**src/rtl/ddi_phase_scheduler_if.sv**
```systemverilog
// Handshake bundle between the DDI traffic FSM and its phase scheduler.
// The FSM side drives state and demands; the scheduler returns dwell strobe and next-phase hints.
interface ddi_phase_scheduler_if;
    logic [3:0] current_state;
    logic       east_req;
    logic       west_req;
    logic       timing_done;
    logic [1:0] phase;
    logic       sync;

    modport master (
        output current_state, east_req, west_req,
        input  timing_done, phase, sync
    );

    modport slave (
        input  current_state, east_req, west_req,
        output timing_done, phase, sync
    );
endinterface

```
**src/rtl/ddi_phase_scheduler.sv**
```systemverilog
// DDI dwell timer and next-phase selector; timing_done is same-cycle, phase/sync update one cycle after ALL_RED entry.
// No backpressure. Priority service is built only when DDI_PRIORITY_EN is defined.
module ddi_phase_scheduler #(
    parameter int T_RED    = 4,
    parameter int T_GREEN  = 20,
    parameter int T_YELLOW = 5,
    parameter int T_PRIO   = 10
) (
    input  logic                  clk,
    input  logic                  rst,
    ddi_phase_scheduler_if.slave  bus
);
    localparam logic [3:0] S_ALL_RED   = 4'd0;
    localparam logic [3:0] S_P1_YELLOW = 4'd2;
    localparam logic [3:0] S_P2_YELLOW = 4'd4;
    localparam logic [3:0] S_EB_GREEN  = 4'd5;
    localparam logic [3:0] S_WB_GREEN  = 4'd7;
    localparam logic [3:0] S_MAINT     = 4'd9;

    logic [3:0] prev_state;
    logic       first;
    logic [7:0] cnt;
    logic [7:0] dwell;
    logic [7:0] idx;
    logic       timed;
    logic       entry;
    logic       done;
    logic [1:0] phase_q;
    logic [1:0] last_norm;
    logic       sync_q;
    logic       pend_e;
    logic       pend_w;
    logic       last_prio;

    always_comb begin
        dwell = 8'd0;
        timed = 1'b1;
        case (bus.current_state)
            4'd0:                   dwell = 8'(T_RED);
            4'd1, 4'd3:             dwell = 8'(T_GREEN);
            4'd2, 4'd4, 4'd6, 4'd8: dwell = 8'(T_YELLOW);
            4'd5, 4'd7:             dwell = 8'(T_PRIO);
            default:                timed = 1'b0;
        endcase
    end

    // entry marks dwell cycle 1; the periodic re-count after a strobe does not.
    assign entry = first || (bus.current_state != prev_state);
    assign idx   = entry ? 8'd1 : cnt + 8'd1;
    assign done  = timed && (idx == dwell);

    assign bus.timing_done = done && !rst;
    assign bus.phase       = phase_q;
    assign bus.sync        = sync_q;

    always_ff @(posedge clk or posedge rst) begin
        if (rst) begin
            first      <= 1'b1;
            prev_state <= 4'd0;
            cnt        <= 8'd0;
        end else begin
            first      <= 1'b0;
            prev_state <= bus.current_state;
            cnt        <= (!timed || done) ? 8'd0 : idx;
        end
    end

`ifdef DDI_PRIORITY_EN
    always_ff @(posedge clk or posedge rst) begin
        if (rst) begin
            pend_e    <= 1'b0;
            pend_w    <= 1'b0;
            last_prio <= 1'b1;
        end else begin
            if (bus.current_state == S_MAINT) begin
                pend_e <= 1'b0;
                pend_w <= 1'b0;
            end else begin
                // A new request in the clearing cycle keeps the demand pending.
                if (bus.east_req)
                    pend_e <= 1'b1;
                else if (entry && bus.current_state == S_EB_GREEN)
                    pend_e <= 1'b0;
                if (bus.west_req)
                    pend_w <= 1'b1;
                else if (entry && bus.current_state == S_WB_GREEN)
                    pend_w <= 1'b0;
            end
            if (entry && bus.current_state == S_EB_GREEN)
                last_prio <= 1'b0;
            else if (entry && bus.current_state == S_WB_GREEN)
                last_prio <= 1'b1;
        end
    end
`else
    logic unused_req;
    assign unused_req = bus.east_req ^ bus.west_req;
    assign pend_e     = 1'b0;
    assign pend_w     = 1'b0;
    assign last_prio  = 1'b1;
`endif

    always_ff @(posedge clk or posedge rst) begin
        if (rst) begin
            phase_q   <= 2'b01;
            sync_q    <= 1'b0;
            last_norm <= 2'b01;
        end else begin
            if (entry && bus.current_state == S_P1_YELLOW)
                last_norm <= 2'b00;
            else if (entry && bus.current_state == S_P2_YELLOW)
                last_norm <= 2'b01;
            if (entry && bus.current_state == S_ALL_RED) begin
                if (pend_e || pend_w) begin
                    phase_q <= 2'b10;
                    sync_q  <= (pend_e && pend_w) ? ~last_prio : pend_w;
                end else begin
                    phase_q <= last_norm;
                    sync_q  <= 1'b0;
                end
            end
        end
    end
endmodule

```
**src/flat_wrapper.sv**
```systemverilog
// flat-port wrapper written by rule: the top's interface ports become plain ports
module ddi_phase_scheduler_flat 
#(
    parameter int T_RED    = 4,
    parameter int T_GREEN  = 20,
    parameter int T_YELLOW = 5,
    parameter int T_PRIO   = 10
)
  (clk, rst, bus_current_state, bus_east_req, bus_west_req, bus_timing_done, bus_phase, bus_sync);
  ddi_phase_scheduler_if bus_i ();
  input  logic clk;
  input  logic rst;
  input wire logic [$bits(bus_i.current_state)-1:0] bus_current_state;
  input wire logic [$bits(bus_i.east_req)-1:0] bus_east_req;
  input wire logic [$bits(bus_i.west_req)-1:0] bus_west_req;
  output wire logic [$bits(bus_i.timing_done)-1:0] bus_timing_done;
  output wire logic [$bits(bus_i.phase)-1:0] bus_phase;
  output wire logic [$bits(bus_i.sync)-1:0] bus_sync;
  assign bus_i.current_state = bus_current_state;
  assign bus_i.east_req = bus_east_req;
  assign bus_i.west_req = bus_west_req;
  assign bus_timing_done = bus_i.timing_done;
  assign bus_phase = bus_i.phase;
  assign bus_sync = bus_i.sync;
  ddi_phase_scheduler #(.T_RED(T_RED), .T_GREEN(T_GREEN), .T_YELLOW(T_YELLOW), .T_PRIO(T_PRIO)) u_core (.clk(clk), .rst(rst), .bus(bus_i));
endmodule
```
**config.mk**
```make
export PLATFORM = asap7
export DESIGN_NAME = ddi_phase_scheduler_flat
export DESIGN_NICKNAME = d
export VERILOG_FILES = /design/src/rtl/ddi_phase_scheduler_if.sv /design/src/rtl/ddi_phase_scheduler.sv /design/src/flat_wrapper.sv
export SDC_FILE = /design/constraint.sdc
export NUM_CORES = 1
export LEC_CHECK = 0
export BUFFER_PORTS_ARGS = -buffer_cell BUFx3_ASAP7_75t_R
export CORE_ASPECT_RATIO = 0.75
export CORE_MARGIN = 1
export CORE_UTILIZATION = 45
export CORNER = BC
export DETAILED_ROUTE_END_ITERATION = 10
export PLACE_DENSITY = 0.65
export SLEW_MARGIN = 20
export SYNTH_ARGS = -nofsm -noshare
export SYNTH_HDL_FRONTEND = slang
export SYNTH_SLANG_ARGS = --single-unit
```
**constraint.sdc**
```tcl
# times in ps, capacitances in fF
create_clock -name clk -period 481 [get_ports clk]
set_clock_uncertainty 20 [all_clocks]
set_input_delay 24.05 -clock clk [delete_from_list [all_inputs] [get_ports clk]]
set_output_delay 24.05 -clock clk [all_outputs]
set_load 0.5 [all_outputs]
```
==> results of run 1 <==
[repair_timing]
item	4_1_cts	5_1_grt
endpoints found under the hold margin	16	0
endpoints found under the setup margin	0	0
hold buffers	11	0
[metrics by stage]
| stage | util, % | power [uW] | hold slack, ps |
|---|---|---|---|
| 2_1_floorplan | - | 58.8 | -5.92 |
| 3_3_place_gp | 52.2 | 60.8 | 10.8 |
| 3_5_place_dp | 52.2 | 61.0 | 10.8 |
| 4_1_cts | 55.6 | 89.3 | 3.33 |
| 5_1_grt | 55.6 | 91.7 | 3.30 |
| 6_report | 55.6 | 88.6 | 3.08 |
[path summary, 6_finish.rpt]
path / end / depth (start not counted) / slack [ps] / from
max in group asynchronous: u_core.first / 3 / 393 / rst
max reg2reg: u_core.cnt[2] / 6 / 192 / u_core.cnt[0]
max: bus_timing_done / 7 / 146 / u_core.cnt[0]
min in group clk: u_core.prev_state[2] / 3 / 4 / bus_current_state[2]
min reg2reg: u_core.bus.phase[0] / 2 / 30 / u_core.bus.phase[0]
min: u_core.cnt[1] / 3 / 3 / rst
[critical path: stages, from the launching register on]
cell and delay (ps):
DFFASRHQNx1 68, OR4x2 50, OR4x1 31, XOR2x2 28, OA31x2 20, AO221x2 30
AOI211x1 11, BUFx3 16
[Yosys cell counts (3+ instances only)]
library cell | count | area, sq um
DFFASRHQNx1 | 15 | 5.69
NAND2x1 | 9 | 0.787
AND3x1 | 7 | 0.612
INVx1 | 7 | 0.306
XOR2x2 | 6 | 0.962
AND2x2 | 4 | 0.350
OA21x2 | 4 | 0.408
OAI21x1 | 4 | 0.467
AND4x1 | 3 | 0.306
AND4x2 | 3 | 0.350
AO21x1 | 3 | 0.262
BUFx2 | 3 | 0.219
NOR2x1 | 3 | 0.262
OR4x1 | 3 | 0.306
[per-layer routing]
metal	wire length (um)	vias up	GRT usage, %
M1	-	418	-
M2	111	609	13.8
M3	116	36	9.64
M4	23	7	2.58
M5	6	0	1.57
M6	0	0	0
M7	0	-	0
[layout make-up]
class / count / share of cell area (%)
Clock buffer: 4 / 1.61
Sequential cell: 15 / 31.5
Inverter: 7 / 1.69
Tap cell: 36 / 5.81
Timing Repair Buffer: 18 / 7.82
Multi-Input combinational cell: 74 / 47.3
Tie cell: 18 / 4.35
[cells by family after synthesis]
logic type	after synthesis	synth area share (%)
AO/OA/AOI/OAI	22	19.3
flip-flops	15	37.0
XOR/XNOR	9	9.49
AND/OR/NAND/NOR	43	26.9
other	2	0.569
buffers and inverters	14	6.83
[sequential cells by signal, summed over array words and instances, names as in the netlist]
signal             cells
u_core.bus.phase       1
u_core.first           1
u_core.last_norm       1
u_core.prev_state      4
u_core.cnt             8
[power groups by stage]
stage	clock network, uW	registers [uW]	logic (uW)
finish	26.5	37.5	24.6
global route	28.2	37.7	25.8
CTS	27.3	37.5	24.5
detailed placement	0	38.5	22.5
global placement	0	38.4	22.4
floorplan	0	37.2	21.6
==> out/qor.txt, run 1 <==
status = finished, final reports clean
Cell Count, Final, Fillers Out = 172
cell at the root of the clock tree = BUFx2
crit-path max FO = 9
Slew Limit Headroom = 68.8%
Final Instance Area = 18.1 sq um
Antenna Violating Nets Remaining = 0
vias in the first global route = 969
CTS buffer count = 3
# nets final = 145
crit path launch type = register
static leakage = 0.00883 uW
peak supply drop = 0.896 mV
sw power = 30.6 uW
clock latency on the worst-skew pair = 33 ps
combinational fraction of design power = 27.8%
P per Cell Area = 4900 nW/um^2
HPWL Detailed = 190 um
Port Buf Inserts = 7
Worst Hold Class = input port to async pin
Seq/Total Area, Yosys = 37.0%
share of layout cells above drive strength 1 = 39.0%
row count = 18
Core Footprint = 32.5 sq um
sequential power share = 42.3%
setup repair after global routing missed its margin = false
clock sink count = 15
P_int = 58.0 uW
Worst setup EP type = output port
fin. max-slew vios = 0
Final Hold Viols = 0
Tightest Pin Transition = 99.7 ps
DRT iter0 DRCs = 23
die extent in y = 7.06 um
Period minus WS final = 335 ps
FF+latch area = 5.69 sq um
Synth Flop Type = DFFASRHQNx1
critical path arrival = 291 ps
largest net degree at the start of global routing = 16
DRC Markers = 0
Reg clk slew, reported paths = 20 ps
via count = 1,070
clock network fraction of total power = 29.9%
first-pass GRT wire length = 439 um
max_cap viols = 0
asr flop ratio synth = 100%
PnR worst setup slack = 146 ps
post-CTS setup buffer count = 0
Critical Path RT = 437 ps
die span in x = 8.75 um
Routability Congestion = 0.502
multi-input logic area = 8.54 sq um
switching part of the total power = 34.6%
Ys Warns = 1
Tot GR Track Use = 5.59%
Final TNS setup = 0 ps
average wire per standard cell = 1.51 um
htree depth = 1
TritonCTS clock tree = done
maximum buffer depth of the clock tree = 2
P&R area growth vs syn = 17.6%
total wire length = 259 um
Setup Viol. Count Final = 0
# fillers = 187
Seq cells post-synth = 15
Max Fclk = 2.98 GHz
Initial Util = 47.2%
mean number of vias per cell = 6.22
Avg Cell Area, Syn = 0.146 sq um
total grt overflow = 0
die area = 61.8 sq um
Cell Area, Synth = 15.4 sq um
crit path kind = register to output port
CTS resizes = 0
most frequent cells in the layout = 15 x BUFx2, 15 x DFFASRHQNx1, 15 x TIEHIx1, 9 x NAND2x1
placed cell areas = 17.0 sq um
final worst path period share = 69.7%
pre-CTS setup slack = 184 ps
ANT cells = 0
Post-Synthesis Cells = 105
DP Cell Count = 157
Unique masters post-synth = 37
io pins = 12
First-pass DRT Iterations = 3
No activity file was read; power rests on OpenSTA's default activity.
==> run 2: changes to the inputs <==
- PLACE_DENSITY: 0.65 -> 0.68
- clock period: 481 -> 290 ps (I/O delays scaled with it)
==> run 2 against run 1 <==
Non-clock buffer count up 9. Cell count increased by 5.2%. Wire length increased by 5.8%. Sequential cell count unchanged. Via count rose by 7.2%. Die area did not move. Clock power up 68%. Global-route usage up 0.17 points. Critical endpoint unchanged. Total power increased by 70%. Clock-buffer cell count unchanged. Largest cell class unchanged. Cell area rose by 4.1%.
==> out/qor.txt, run 2 (synthesis results as in run 1) <==
Top Family by Delay on Critical Path = simple AND/OR/NAND/NOR gates (unchanged)
share of layout cells above drive strength 1 = 42.8% (was 39.0%)
Tightest Pin Transition = 101 ps (was 99.7 ps)
total grt overflow = 0 (unchanged)
total wire length = 274 um (was 259 um)
die span in x = 8.75 um (unchanged)
P_int = 98.5 uW (was 58.0 uW)
HPWL Detailed = 198 um (was 190 um)
PnR worst setup slack = 5.78 ps (was 146 ps)
First-pass DRT Iterations = 2 (was 3)
vias in the first global route = 984 (was 969)
sw power = 52.0 uW (was 30.6 uW)
Final Hold Viols = 0 (unchanged)
max reg flops = 8 (unchanged)
P&R area growth vs syn = 22.5% (was 17.6%)
# nets final = 154 (was 145)
clock sink count = 15 (unchanged)
crit path launch type = register (unchanged)
DRC Markers = 0 (unchanged)
Core Footprint = 32.5 sq um (unchanged)
maximum buffer depth of the clock tree = 2 (unchanged)
placed cell areas = 17.2 sq um (was 17.0 sq um)
TritonCTS clock tree = done (unchanged)
Period minus WS final = 284 ps
fin. max-slew vios = 0 (unchanged)
setup repair after global routing missed its margin = false (unchanged)
Routability Congestion = 0.493 (was 0.502)
most frequent cells in the layout = 18 x BUFx2, 15 x DFFASRHQNx1, 15 x TIEHIx1, 13 x BUFx3, 9 x NAND2x1 (was 15 x BUFx2, 15 x DFFASRHQNx1, 15 x TIEHIx1, 9 x NAND2x1)
Largest stage delay, worst path = 45 ps (was 68 ps)
peak supply drop = 1.38 mV (was 0.896 mV)
io pins = 12 (unchanged)
wire length on M4 = 21 um (was 23 um)
ANT cells = 0 (unchanged)
commonest non-fill, non-tap cell in the layout = BUFx2
Worst setup EP type = output port (unchanged)
crit-path max FO = 5 (was 9)
clock network fraction of total power = 29.5% (was 29.9%)
Antenna Violating Nets Remaining = 0 (unchanged)
static leakage = 0.00975 uW (was 0.00883 uW)
mean number of vias per cell = 6.34 (was 6.22)
Max Fclk = 3.52 GHz
Largest Register = u_core.cnt (unchanged)
critical path arrival = 250 ps (was 291 ps)
Final Instance Area = 18.8 sq um (was 18.1 sq um)
M3 WL post-DR = 125 um (was 116 um)
die extent in y = 7.06 um (unchanged)
CTS buffer count = 3 (unchanged)
via count = 1,147 (was 1,070)
Worst Hold Class = input port to register (was input port to async pin)
average wire per standard cell = 1.51 um (about the same)
row count = 18 (unchanged)
biggest regs = u_core.cnt (8), u_core.prev_state (4) (unchanged)
status = finished, final reports clean (unchanged)
CP cell instances = OR4x2 > OR4x1 > XOR2x2 > OA31x2 > AO221x2 > AOI211x1 > BUFx3 (unchanged)
clock latency on the worst-skew pair = 33 ps (about the same)
cell at the root of the clock tree = BUFx2 (unchanged)
Initial Util = 47.2% (unchanged)
largest net degree at the start of global routing = 16 (unchanged)
final worst path period share = 98.0%
crit path kind = register to output port (unchanged)
combinational fraction of design power = 30.4% (was 27.8%)
Slew Limit Headroom = 68.4% (was 68.8%)
sequential power share = 40.1% (was 42.3%)
critical path's slowest cell = DFFASRHQNx1 (unchanged)
CTS resizes = 0 (unchanged)
first-pass GRT wire length = 449 um (was 439 um)
Reg clk slew, reported paths = 20 ps (about the same)
Worst Path Buf+Inv = 1 (unchanged)
Setup Viol. Count Final = 0 (unchanged)
die area = 61.8 sq um (unchanged)
Tot GR Track Use = 5.77% (was 5.59%)
switching part of the total power = 34.6% (about the same)
htree depth = 1 (unchanged)
max_cap viols = 0 (unchanged)
pre-CTS setup slack = 25.5 ps (was 184 ps)
detailed-routing wirelength on M2 = 120 um (was 111 um)
P per Cell Area = 7990 nW/um^2 (was 4900 nW/um^2)
Final TNS setup = 0 ps (unchanged)
Critical Path RT = 256 ps (was 437 ps)
post-route core utilization = 57.8% (was 55.6%)
DRT iter0 DRCs = 19 (was 23)
Port Buf Inserts = 7 (unchanged)
## run 2: changes by cell type in the layout (fill, tap and decap cells not counted)
cell,change
BUFx3,+6
BUFx2,+3
## run 2: per-stage QoR
| stage | hold WS (ps) | std cells | power (uW) |
|---|---|---|---|
| after floorplan | -15.5 | 121 | 97.5 |
| after global placement | 1.15 | 160 | 102 |
| after detailed placement | 1.24 | 160 | 102 |
| after CTS | 1.51 | 180 | 151 |
| after global routing | 1.84 | 181 | 155 |
| final | 1.32 | 181 | 150 |
## run 2: what timing repair did
action	4_1_cts	5_1_grt
cloned	0	0
pin swaps	2	5
hold buffers	14	0
hold endpoints to repair	22	0
setup buffers	2	1
setup endpoints to repair	1	1
## run 2: power groups by stage
stage	Combinational, uW	Sequential [uW]	Clock [uW]
finish	45.7	60.3	44.4
global placement	40.1	61.8	0
floorplan	35.9	61.6	0
detailed placement	40.2	61.9	0
CTS	45.5	60.3	44.9
global route	47.7	60.4	47.0
## run 2: final timing paths
kind / slack, ps / start / depth (start not counted) / endpoint
min: 1 / bus_current_state[0] / 4 / u_core.prev_state[0]
max in group asynchronous: 199 / rst / 4 / u_core.first
min in group asynchronous: 7 / rst / 4 / u_core.cnt[0]
min reg2reg: 30 / u_core.bus.phase[0] / 2 / u_core.bus.phase[0]
max: 6 / u_core.cnt[2] / 7 / bus_timing_done
max reg2reg: 24 / u_core.cnt[2] / 7 / u_core.cnt[2]
## run 2: worst reg2reg max path: stages (launching register included)
cell and delay [ps]:
DFFASRHQNx1 45, OR4x2 41, OR4x1 31, XOR2x2 28, OA31x2 20, AO221x2 26
BUFx3 17, AND4x2 26
## run 2: routing by layer
layer	global-route usage [%]	vias up	part of all wire, %
M1	-	436	-
M3	10.8	51	46
M6	0	0	0
M2	13.3	652	44
M5	1.78	0	2.2
M7	0	-	0
M4	2.45	8	7.7
## run 2: area by class of cell
type	instances	area (sq um)
Fill cell	185	13.7
Multi-Input combinational cell	74	8.54
Inverter	7	0.306
Timing Repair Buffer	27	2.16
Sequential cell	15	5.69
Tie cell	18	0.787
Tap cell	36	1.05
Clock buffer	4	0.292
==> run 3: changes to the inputs <==
- HOLD_SLACK_MARGIN: not set -> 6.0
==> run 3 against run 2 <==
Total power is 0.69% higher. First-iteration DRC count is 63% higher. Utilization is 0.45 points higher. Cell area is 0.77% higher. Sequential cell count stayed put. Sequential share of layout area is 0.23 points lower. Critical path depth stayed put. Cell count is 1.1% higher. Via count hardly changed. Non-clock buffer count is 2 higher. Global-route usage is 0.14 points higher. Critical endpoint unchanged. Highest routed layer unchanged.
==> out/qor.txt, run 3 (synthesis results as in run 1) <==
max_cap viols = 0 (unchanged)
Largest stage delay, worst path = 45 ps (about the same)
CTS resizes = 0 (unchanged)
Max Fclk = 3.52 GHz (about the same)
Port Buf Inserts = 7 (unchanged)
P_int = 98.9 uW (was 98.5 uW)
TritonCTS clock tree = done (unchanged)
Final Hold Viols = 0 (unchanged)
final worst path period share = 98.0% (about the same)
die span in x = 8.75 um (unchanged)
die extent in y = 7.06 um (unchanged)
switching part of the total power = 34.7% (was 34.6%)
Cell Count, Final, Fillers Out = 183 (was 181)
Worst Path Buf+Inv = 1 (unchanged)
max reg flops = 8 (unchanged)
most frequent cells in the layout = 20 x BUFx2, 15 x DFFASRHQNx1, 15 x TIEHIx1, 13 x BUFx3, 9 x NAND2x1 (was 18 x BUFx2, 15 x DFFASRHQNx1, 15 x TIEHIx1, 13 x BUFx3, 9 x NAND2x1)
Setup Viol. Count Final = 0 (unchanged)
Final Instance Area = 19.0 sq um (was 18.8 sq um)
CTS buffer count = 3 (unchanged)
sw power = 52.6 uW (was 52.0 uW)
P&R area growth vs syn = 23.4% (was 22.5%)
PnR worst setup slack = 5.76 ps (was 5.78 ps)
mean number of vias per cell = 6.27 (was 6.34)
First-pass DRT Iterations = 2 (unchanged)
Worst setup EP type = output port (unchanged)
critical path's slowest cell = DFFASRHQNx1 (unchanged)
Routability Congestion = 0.493 (unchanged)
Tightest Pin Transition = 101 ps (about the same)
wire length on M4 = 24 um (was 21 um)
DP Cell Count = 160 (unchanged)
row count = 18 (unchanged)
Slew Limit Headroom = 68.3% (was 68.4%)
Antenna Violating Nets Remaining = 0 (unchanged)
pre-CTS setup slack = 25.5 ps (unchanged)
combinational fraction of design power = 30.6% (was 30.4%)
detailed-routing wirelength on M2 = 118 um (was 120 um)
vias in the first global route = 1,013 (was 984)
DRC Markers = 0 (unchanged)
Largest Register = u_core.cnt (unchanged)
first-pass GRT wire length = 458 um (was 449 um)
Final TNS setup = 0 ps (unchanged)
maximum buffer depth of the clock tree = 2 (unchanged)
Core Footprint = 32.5 sq um (unchanged)
Reg clk slew, reported paths = 21 ps (was 20 ps)
Worst Hold Launch = bus_current_state[2] (was bus_current_state[0])
die area = 61.8 sq um (unchanged)
R2R Path Start = u_core.cnt[2] (unchanged)
total wire length = 277 um (was 274 um)
total grt overflow = 0 (unchanged)
placed cell areas = 17.2 sq um (unchanged)
cell at the root of the clock tree = BUFx2 (unchanged)
average wire per standard cell = 1.51 um (about the same)
clock latency on the worst-skew pair = 33 ps (about the same)
status = finished, final reports clean (unchanged)
Critical Path RT = 256 ps (about the same)
via count = 1,148 (was 1,147)
Top Family by Delay on Critical Path = simple AND/OR/NAND/NOR gates (unchanged)
peak supply drop = 1.43 mV (was 1.38 mV)
Period minus WS final = 284 ps (about the same)
clock sink count = 15 (unchanged)
DRT iter0 DRCs = 31 (was 19)
setup repair after global routing missed its margin = false (unchanged)
biggest regs = u_core.cnt (8), u_core.prev_state (4) (unchanged)
Worst setup startpoint = u_core.cnt[2] (unchanged)
largest net degree at the start of global routing = 16 (unchanged)
static leakage = 0.00984 uW (was 0.00975 uW)
fin. max-slew vios = 0 (unchanged)
Hold Slack = 5.94 ps (was 1.32 ps)
sequential power share = 39.8% (was 40.1%)
Initial Util = 47.2% (unchanged)
crit path launch type = register (unchanged)
M3 WL post-DR = 128 um (was 125 um)
P per Cell Area = 7990 nW/um^2 (about the same)
io pins = 12 (unchanged)
Tot GR Track Use = 5.91% (was 5.77%)
ANT cells = 0 (unchanged)
critical path arrival = 250 ps (about the same)
clock network fraction of total power = 29.6% (was 29.5%)
share of layout cells above drive strength 1 = 43.5% (was 42.8%)
crit-path max FO = 5 (unchanged)
htree depth = 1 (unchanged)
HPWL Detailed = 198 um (unchanged)
CP cell instances = OR4x2 > OR4x1 > XOR2x2 > OA31x2 > AO221x2 > AOI211x1 > BUFx3 (unchanged)
# nets final = 156 (was 154)
crit path kind = register to output port (unchanged)
commonest non-fill, non-tap cell in the layout = BUFx2 (unchanged)
Worst Hold Class = input port to register (unchanged)
[run 3: worst min-delay path: stages]
cell,delay (ps)
BUFx2,10
BUFx2,12
BUFx3,19
BUFx2,17
[run 3: worst paths after layout]
check                                             to  slack (ps)  cells past startpoint
worst max-delay path                 bus_timing_done           6                      7
worst min-delay path            u_core.prev_state[2]           6                      4
worst max register to register         u_core.cnt[2]          24                      7
worst min register to register   u_core.bus.phase[0]          30                      2
max in group asynchronous               u_core.first         199                      4
min in group asynchronous              u_core.cnt[0]           7                      4
[run 3: what timing repair did]
item | 4_1_cts | 5_1_grt
setup buffers | 2 | 1
endpoints found under the hold margin | 23 | 0
pin swaps | 2 | 5
hold buffers | 16 | 0
endpoints found under the setup margin | 1 | 1
[run 3: layer usage]
layer / part of all wire [%] / track usage, %
M2: 43 / 13.6
M3: 46 / 11.2
M4: 8.7 / 2.45
M5: 2.2 / 1.78
M6: 0 / 0
M7: 0 / 0
[run 3: power by group through the flow]
stage / Sequential [uW] / Combinational [uW] / Clock (uW)
finish: 60.3 / 46.4 / 44.8
global placement: 61.8 / 40.1 / 0
floorplan: 61.6 / 35.9 / 0
global route: 60.4 / 48.4 / 46.9
CTS: 60.3 / 46.2 / 44.9
detailed placement: 61.9 / 40.2 / 0
[run 3: area by class of cell]
class,count,area (sq um)
timing repair buffer,29,2.30
tie,18,0.787
clock buffer,4,0.292
fill,186,13.6
tap,36,1.05
inverter,7,0.306
sequential,15,5.69
multi-input combinational,74,8.54
[run 3: through the flow]
stage | power, uW | util (%)
2_1_floorplan | 97.5 | -
3_3_place_gp | 102 | 53.0
3_5_place_dp | 102 | 53.0
4_1_cts | 151 | 58.0
5_1_grt | 156 | 58.3
6_report | 152 | 58.3
